<file path="config.mk">
export PLATFORM = ihp-sg13g2
export DESIGN_NAME = pool_row_ctrl
export DESIGN_NICKNAME = d
export VERILOG_FILES = /design/src/rtl/pool_pkg.sv /design/src/rtl/pool_max2.sv /design/src/rtl/pool_row_ctrl.sv
export SDC_FILE = /design/constraint.sdc
export NUM_CORES = 1
export LEC_CHECK = 0
export ABC_AREA = 1
export BUFFER_PORTS_ARGS = -buffer_cell sg13g2_buf_4
export CORE_ASPECT_RATIO = 0.75
export CORE_MARGIN = 25
export CORE_UTILIZATION = 50
export DETAILED_ROUTE_END_ITERATION = 12
export HOLD_SLACK_MARGIN = 0.08
export MAX_ROUTING_LAYER = Metal4
export PLACE_DENSITY = 0.71
export SLEW_MARGIN = 20
export SYNTH_ARGS = -nofsm -noshare
export SYNTH_HDL_FRONTEND = slang
export SYNTH_SLANG_ARGS = --single-unit
</file>
<file path="constraint.sdc">
create_clock -name clk -period 1.85 [get_ports clk]
set_input_delay 0.37 -clock clk [delete_from_list [all_inputs] [get_ports clk]]
set_output_delay 0.37 -clock clk [all_outputs]
set_load 0.01 [all_outputs]
</file>
<file path="src/rtl/pool_pkg.sv">
// Shared state encoding and sizing helpers for the 2x2 max-pool row sequencer.
package pool_pkg;

    localparam int DATA_W_DEF = 8;

    typedef enum logic [1:0] {
        ST_IDLE     = 2'd0,
        ST_EVEN_ROW = 2'd1,
        ST_ODD_ROW  = 2'd2
    } state_t;

    function automatic int col_w(input int row_len);
        return (row_len > 1) ? $clog2(row_len) : 1;
    endfunction

    function automatic int row_w(input int num_rows);
        return (num_rows > 1) ? $clog2(num_rows) : 1;
    endfunction

endpackage

</file>
<file path="src/rtl/pool_max2.sv">
// Combinational unsigned two-input maximum; result keeps the input width.
module pool_max2 #(
    parameter int DATA_W = 8
) (
    input  logic [DATA_W-1:0] i_a,
    input  logic [DATA_W-1:0] i_b,
    output logic [DATA_W-1:0] o_max
);

    assign o_max = (i_a > i_b) ? i_a : i_b;

endmodule

</file>
<file path="src/rtl/pool_row_ctrl.sv">
// Row sequencer for 2x2 max pooling: forms horizontal pair maxima, feeds them through
// the external shifter_row, and on odd rows merges them with the row above.
module pool_row_ctrl
    import pool_pkg::*;
#(
    parameter int DATA_W   = DATA_W_DEF,
    parameter int ROW_LEN  = 16,
    parameter int NUM_ROWS = 16
) (
    input  logic              clk,
    input  logic              rst,
    input  logic              start,
    input  logic              in_valid,
    input  logic [DATA_W-1:0] in_data,
    output logic              in_ready,
    output logic              sr_ce,
    output logic              sr_rst,
    output logic [DATA_W-1:0] sr_in,
    input  logic [DATA_W-1:0] sr_out,
    output logic              out_valid,
    output logic [DATA_W-1:0] out_data,
    input  logic              out_ready,
    output logic              busy,
    output logic              frame_done
);

    localparam int COL_W = col_w(ROW_LEN);
    localparam int ROW_W = row_w(NUM_ROWS);
    localparam logic [COL_W-1:0] COL_LAST = COL_W'(ROW_LEN - 1);
    localparam logic [ROW_W-1:0] ROW_LAST = ROW_W'(NUM_ROWS - 1);

    state_t            r_state, w_state_nxt;
    logic [COL_W-1:0]  r_col;
    logic [ROW_W-1:0]  r_row;
    logic [DATA_W-1:0] r_pair_hold, r_sr_in, r_out_data;
    logic [DATA_W-1:0] w_pair_max, w_vert_max;
    logic              r_sr_ce, r_sr_odd, r_sr_rst, r_out_valid, r_frame_done;
    logic              w_busy, w_accept, w_go, w_col_last, w_row_last;

    assign w_busy     = (r_state != ST_IDLE);
    assign in_ready   = w_busy && (!r_out_valid || out_ready);
    assign w_accept   = in_valid && in_ready;
    assign w_go       = (r_state == ST_IDLE) && start && !r_out_valid;
    assign w_col_last = (r_col == COL_LAST);
    assign w_row_last = (r_row == ROW_LAST);

    pool_max2 #(.DATA_W(DATA_W)) u_pair_max (
        .i_a   (r_pair_hold),
        .i_b   (in_data),
        .o_max (w_pair_max)
    );

    pool_max2 #(.DATA_W(DATA_W)) u_vert_max (
        .i_a   (r_sr_in),
        .i_b   (sr_out),
        .o_max (w_vert_max)
    );

    always_ff @(posedge clk or posedge rst) begin
        if (rst) r_state <= ST_IDLE;
        else     r_state <= w_state_nxt;
    end

    always_comb begin
        w_state_nxt = r_state;
        case (r_state)
            ST_IDLE:     if (w_go) w_state_nxt = ST_EVEN_ROW;
            ST_EVEN_ROW: if (w_accept && w_col_last) w_state_nxt = w_row_last ? ST_IDLE : ST_ODD_ROW;
            ST_ODD_ROW:  if (w_accept && w_col_last) w_state_nxt = w_row_last ? ST_IDLE : ST_EVEN_ROW;
            default:     w_state_nxt = ST_IDLE;
        endcase
    end

    // r_sr_odd travels with the pair so the last pair of an odd row still pools
    // after the state has already moved on.
    always_ff @(posedge clk or posedge rst) begin
        if (rst) begin
            r_col        <= '0;
            r_row        <= '0;
            r_pair_hold  <= '0;
            r_sr_in      <= '0;
            r_sr_ce      <= 1'b0;
            r_sr_odd     <= 1'b0;
            r_sr_rst     <= 1'b1;
            r_frame_done <= 1'b0;
        end else begin
            r_sr_rst     <= w_go;
            r_sr_ce      <= w_accept && r_col[0];
            r_frame_done <= w_accept && w_col_last && w_row_last;
            if (w_go) begin
                r_col <= '0;
                r_row <= '0;
            end else if (w_accept) begin
                if (!r_col[0]) begin
                    r_pair_hold <= in_data;
                end else begin
                    r_sr_in  <= w_pair_max;
                    r_sr_odd <= (r_state == ST_ODD_ROW);
                end
                if (w_col_last) begin
                    r_col <= '0;
                    r_row <= w_row_last ? '0 : r_row + 1'b1;
                end else begin
                    r_col <= r_col + 1'b1;
                end
            end
        end
    end

    // A freshly pooled result takes priority over clearing the accepted one.
    always_ff @(posedge clk or posedge rst) begin
        if (rst) begin
            r_out_valid <= 1'b0;
            r_out_data  <= '0;
        end else if (r_sr_ce && r_sr_odd) begin
            r_out_valid <= 1'b1;
            r_out_data  <= w_vert_max;
        end else if (out_ready) begin
            r_out_valid <= 1'b0;
        end
    end

    assign sr_ce      = r_sr_ce;
    assign sr_rst     = r_sr_rst;
    assign sr_in      = r_sr_in;
    assign out_valid  = r_out_valid;
    assign out_data   = r_out_data;
    assign busy       = w_busy;
    assign frame_done = r_frame_done;

endmodule

</file>
==> results of run 1 <==
metrics by stage:
stage	utilization [%]	hold WS, ps	setup slack (ps)
final	64.9	297	505
after floorplan	-	264	561
after global routing	64.9	277	369
after CTS	64.9	288	506
after detailed placement	63.1	283	351
after global placement	63.1	282	358
worst register-to-register path, delay by kind of cell (launching register included):
kind | cells | stage delay (ps)
xor+xnor | 1 | 130
simple gates | 8 | 860
flops | 1 | 230
how the worst min path moves through the flow:
| stage | cells past startpoint | endpoint | slack, ps | start |
|---|---|---|---|---|
| 2_1_floorplan | 2 | r_row[3]$_DFFE_PP0P_ | 260 | r_row[3]$_DFFE_PP0P_ |
| 3_3_place_gp | 2 | r_pair_hold[0]$_DFFE_PP0P_ | 280 | r_pair_hold[0]$_DFFE_PP0P_ |
| 3_5_place_dp | 2 | r_pair_hold[0]$_DFFE_PP0P_ | 280 | r_pair_hold[0]$_DFFE_PP0P_ |
| 4_1_cts | 2 | out_valid$_DFFE_PP0P_ | 290 | out_ready |
| 5_1_grt | 2 | out_valid$_DFFE_PP0P_ | 280 | out_ready |
| 6_report | 2 | r_pair_hold[0]$_DFFE_PP0P_ | 300 | r_pair_hold[0]$_DFFE_PP0P_ |
per-layer routing:
layer   share of wire [%]  wire (um)  global-route usage (%)
Metal4                2.0        149                   0.192
Metal3                 49       3650                    9.80
Metal2                 49       3670                    13.2
Metal5                  0          0                       -
cell usage in the layout (no fill, tap or decap), drive strengths merged:
cell type  synthesis  final
a21oi             12     12
a22oi              2      2
inv               51     52
nand2b             2      2
nand3             36     36
xor2               2      2
nand2             89     89
o21ai             21     21
nand3b             2      2
dfrbpq            39     39
nor2              24     24
xnor2              4      4
nor2b              2      2
nor3               2      2
buf                4     65
final cells by class:
type,instances,area (um^2),area share (%)
Clock buffer,9,131,2.78
Clock inverter,1,5.44,0.116
Inverter,51,278,5.91
Multi-Input combinational cell,198,1660,35.3
Sequential cell,39,1910,40.6
Timing Repair Buffer,56,719,15.3
flip-flops by register name, indices dropped and copies added, names as in the netlist:
name	flops
frame_done	1
out_data	8
out_valid	1
r_col	4
r_pair_hold	8
r_row	4
r_sr_odd	1
r_state	2
sr_ce	1
sr_in	8
sr_rst	1
report_power, final:
group	total (uW)	internal, uW	switching (uW)
registers	1810	1630	174
logic	1100	503	594
clock network	361	180	182
total	3260	2310	950
cell families (layout without fill, tap and decap cells):
family,after synthesis,after routing,share of synthesized area [%]
simple gates,157,157,32.1
flops,39,39,49.3
buf+inv,55,117,7.91
xor+xnor,6,6,2.25
compound gates,35,35,8.43
==> flow_summary_export.csv, run 1 <==
group,metric,value,unit
run_status,status,"finished clean",
sta,hold_violations,0,
synth,synth_cells,292,
route,vias,1941,
worst_setup_path,critPathMaxFanout,8,
worst_setup_path,r2r_cells,9,
worst_setup_path,worst-path-stages,9,
power,ir_drop,6.01,mV
worst_setup_path,reg2reg_from,"sr_in[7]$_DFFE_PP0P_",
cts,post-cts-setup-buffers,0,
cts,cts_hold_buf,0,
cts,clock_path_buffers,2,
synth,yosysTopAreaCellShare,49.3,%
worst_setup_path,crit_end,"out_data[2]$_DFFE_PP0P_",
placement,dp_hpwl,6.10,mm
worst_setup_path,cp.arrival,1450,ps
die,nWellTaps,0,
die,start_util,53.5,%
sta,post-route-period-util,72.7,%
sta,worst_clock_skew,6.07,ps
worst_setup_path,timing.rr.end,"out_data[2]$_DFFE_PP0P_",
route,drt_pass1_iterations,4,
worst_setup_path,crit_family,"simple AND/OR/NAND/NOR gates",
sta,max_freq,0.744,GHz
synth,synth_top_area_cell,"dfrbpq_1",
worst_setup_path,cp_num_buf_inv,0,
cts,cts-root-buf,"buf_4",
global_routing,grt_usage,7.92,%
route,drc_errors,0,
worst_setup_path,path_cells,"xnor2_1 -> nand3_1 -> nor2_1 -> nand2_1 -> nand2_1 -> nand2_1 -> nand2_1 -> nand3_1 -> nand2_1",
sta,period_needed,1340,ps
power,power_density,694,nW/um^2
power,p_total,3260,uW
worst_setup_path,critPathCaptureType,"flip-flop",
synth,ys.flop_type,"dfrbpq_1",
cells_and_area,drive_gt1_share,16.4,%
sta,setup_tns,0,ps
placement,io_buffers,42,
synth,synthTopCellsByArea,"dfrbpq_1, nand2_1, nand3_1",
route,via_per_inst,5.48,
cts,clock_sinks,39,
die,die_w,152,um
global_routing,grt_max_degree,9,
worst_setup_path,cp.required,1960,ps
cells_and_area,diodes,0,
placement,post-place-cells,344,
route,drt-wirelength-per-cell,21.1,um
synth,yosys_warnings,1,
synth,synth_area_per_cell,13.3,um^2
sta,drv_slew,0,
worst_setup_path,cpMaxStageDelayCell,"dfrbpq_1",
cells_and_area,area_growth,21.3,%
placement,routabilityCongestion,0.584,
cts,numCtsBuffers,9,
global_routing,grt_overflow_total,0,
global_routing,grt_pass1_wl,12.4,mm
cells_and_area,stdcell_area,4700,um^2
synth,synth_seq_area_share,49.3,%
route,wl,7.46,mm
global_routing,first_global_vias,2123,
synth,ys_seq_elements,39,
worst_setup_path,cp-startpoint,"sr_in[7]$_DFFE_PP0P_",
cts,htreeDepth,3,
sta,setup_viol,0,
sta,worst_pin_slew,238,ps
power,leakage,0.184,uW
synth,syn-num-nets,313,
worst_setup_path,path_class,"reg -> reg",
cells_and_area,fin_nets,376,
die,die_area,19100,um^2
worst_setup_path,cpPeakStageDelay,230,ps
cts,clkTransAtPathRegs,40,ps
cells_and_area,fillers,383,
synth,synthesis.area,3880,um^2
cts,cts.repair.resized,0,
route,postRouteAntennaNets,0,
cts,insertion_delay,230,ps
cells_and_area,final_cells,354,
sta,rsz0062_at_grt,"false",
worst_setup_path,cpMostUsedCell,"nand2_1",
route,drt_iter0_markers,106,
worst_setup_path,reg2reg_slack,510,ps
hold_path,hold_path.class,"reg -> reg",
sta,drv_fanout,0,
run,max_cap_viol_count,0,
synth,yosysMostFrequentCell,"nand2_1",
die,core_region_area,7240,um^2
die,rows,19,
synth,netlist_top_cells_count,"nand2_1, inv_1, dfrbpq_1",
cts,cts_tree,"done",
placement,placed_area,4570,um^2
die,chipHeight,126,um
synth,yosysUniqueCellTypes,18,
global_routing,antenna_found_initial,0,
sta,slew-limit-headroom,90.5,%
worst_setup_path,cp-start-kind,"flip-flop",
die,ioPinCount,43,
Power figures use the tool's default switching activity.
==> run 2, diff against run 1 <==
==> constraint.sdc (replaced) <==
create_clock -name clk -period 1.4 [get_ports clk]
set_input_delay 0.28 -clock clk [delete_from_list [all_inputs] [get_ports clk]]
set_output_delay 0.28 -clock clk [all_outputs]
set_load 0.01 [all_outputs]
==> run 2 against run 1 <==
Wire length up 1.9%. Sequential power up 32%. Fmax up 12%. Final area up 0.96%. Largest cell class unchanged. Highest routed layer unchanged.
==> flow_summary_export.csv, run 2 (synthesized netlist as in run 1, its figures left out) <==
group,metric,value,unit
global_routing,grt_pass1_wl,12.2,mm
cells_and_area,layout_common_cells,"nand2_1, inv_1, buf_4, dfrbpq_1, nand3_1",
cells_and_area,utilization,65.6,%
route,drt_pass1_iterations,4,
sta,drv_slew,0,
global_routing,grt_max_degree,9,
cells_and_area,multi_input_area,1660,um^2
placement,placed_area,4610,um^2
worst_setup_path,cp-startpoint,"r_state[0]$_DFFE_PP0P_",
run,max_cap_viol_count,0,
sta,slew-limit-headroom,90.6,%
worst_setup_path,cpMostUsedCell,"nor2_2",
worst_setup_path,worst-path-stages,9,
cts,htreeDepth,3,
die,chipHeight,126,um
route,drt_iter0_markers,86,
placement,dp_hpwl,6.25,mm
global_routing,antenna_found_initial,0,
die,ioPinCount,43,
route,drt-wirelength-per-cell,21.2,um
die,die_w,152,um
sta,post-route-period-util,85.5,%
cells_and_area,diodes,0,
cts,clock_sinks,39,
cts,clkTransAtPathRegs,40,ps
global_routing,grt_overflow_total,0,
placement,routabilityCongestion,0.598,
die,die_area,19100,um^2
sta,max_freq,0.835,GHz
worst_setup_path,path_cells,"nor2_2 -> a21oi_2 -> nand2_2 -> nor2_2 -> nand3_1 -> nor2_2 -> nand2_1 -> nor2_2 -> nor3_1",
cts,cts_tree,"done",
route,vias,1947,
run_status,status,"finished clean",
sta,worst_clock_skew,5.71,ps
sta,hold_violations,0,
worst_setup_path,timing.rr.end,"r_row[3]$_DFFE_PP0P_",
sta,setup_ws,203,ps
cells_and_area,fillers,385,
worst_setup_path,path_class,"reg -> reg",
worst_setup_path,crit_family,"simple AND/OR/NAND/NOR gates",
worst_setup_path,cp-start-kind,"flip-flop",
sta,worst_pin_slew,235,ps
worst_setup_path,cp.arrival,1320,ps
worst_setup_path,critPathMaxFanout,8,
route,wl,7.60,mm
die,start_util,53.5,%
worst_setup_path,reg2reg_slack,200,ps
placement,io_buffers,42,
global_routing,grt_usage,7.90,%
route,via_per_inst,5.42,
route,postRouteAntennaNets,0,
cells_and_area,layout_commonest_cell,"nand2_1",
sta,rsz0062_at_grt,"false",
sta,period_needed,1200,ps
placement,pre_cts_slack,64.7,ps
global_routing,first_global_vias,2017,
power,power_density,915,nW/um^2
sta,whs,206,ps
die,core_region_area,7240,um^2
die,nWellTaps,0,
power,leakage,0.181,uW
cts,cts-root-buf,"buf_4",
cells_and_area,area_growth,22.5,%
cts,insertion_delay,230,ps
hold_path,hold_path.class,"in -> reg",
sta,setup_viol,0,
power,ir_drop,12.0,mV
cts,cts_hold_buf,0,
sta,setup_tns,0,ps
cts,cts.repair.resized,0,
worst_setup_path,crit_end,"r_row[3]$_DFFE_PP0P_",
cells_and_area,regArea,1910,um^2
cts,clock_path_buffers,2,
sta,drv_fanout,0,
worst_setup_path,cp.required,1520,ps
cells_and_area,stdcell_area,4750,um^2
cts,numCtsBuffers,9,
worst_setup_path,reg2reg_from,"r_state[0]$_DFFE_PP0P_",
die,rows,19,
worst_setup_path,cpPeakStageDelay,210,ps
cells_and_area,drive_gt1_share,16.2,%
route,drc_errors,0,
cts,post-cts-setup-buffers,0,
worst_setup_path,r2r_cells,9,
worst_setup_path,critPathCaptureType,"flip-flop",
worst_setup_path,cp_num_buf_inv,0,
cells_and_area,fin_nets,381,
worst_setup_path,cpMaxStageDelayCell,"dfrbpq_1",
## run 2: cell count changes in the layout (fill, tap and decap cells not counted)
| cell | previous run | this run |
|---|---|---|
| buf_1 | 13 | 18 |
| buf_8 | 0 | 1 |
| buf_4 | 52 | 51 |
## run 2: worst min path at each step
| stage | start | endpoint | slack [ps] | cells after the start |
|---|---|---|---|---|
| after floorplan | r_row[3]$_DFFE_PP0P_ | r_row[3]$_DFFE_PP0P_ | 260 | 2 |
| after global placement | r_row[3]$_DFFE_PP0P_ | r_row[3]$_DFFE_PP0P_ | 280 | 2 |
| after detailed placement | r_row[3]$_DFFE_PP0P_ | r_row[3]$_DFFE_PP0P_ | 280 | 2 |
| after CTS | out_ready | out_valid$_DFFE_PP0P_ | 200 | 2 |
| after global routing | out_ready | out_valid$_DFFE_PP0P_ | 190 | 2 |
| final | out_ready | out_valid$_DFFE_PP0P_ | 210 | 2 |
## run 2: layer usage
metal | GRT usage, % | vias up | routed length (um) | part of all wire (%)
Metal1 | - | 1083 | - | -
Metal2 | 13.5 | 835 | 3790 | 50
Metal3 | 9.48 | 29 | 3670 | 48
Metal4 | 0.168 | 0 | 141 | 1.9
Metal5 | - | - | 0 | 0
## run 2: area by class of cell
cell class	count	area share, %
Clock buffer	9	2.75
Clock inverter	1	0.115
Inverter	51	5.85
Multi-Input combinational cell	198	34.9
Sequential cell	39	40.3
Timing Repair Buffer	61	16.1
## run 2: metrics by stage
stage	power, uW	std cells
2_1_floorplan	3210	292
3_3_place_gp	3850	349
3_5_place_dp	3890	349
4_1_cts	4380	359
5_1_grt	4630	359
6_report	4340	359
## run 2: where the power goes
group / total, uW / internal (uW) / switching [uW]
sequential: 2390 / 2160 / 230
clock: 490 / 238 / 253
combinational: 1460 / 675 / 790
total: 4340 / 3070 / 1270
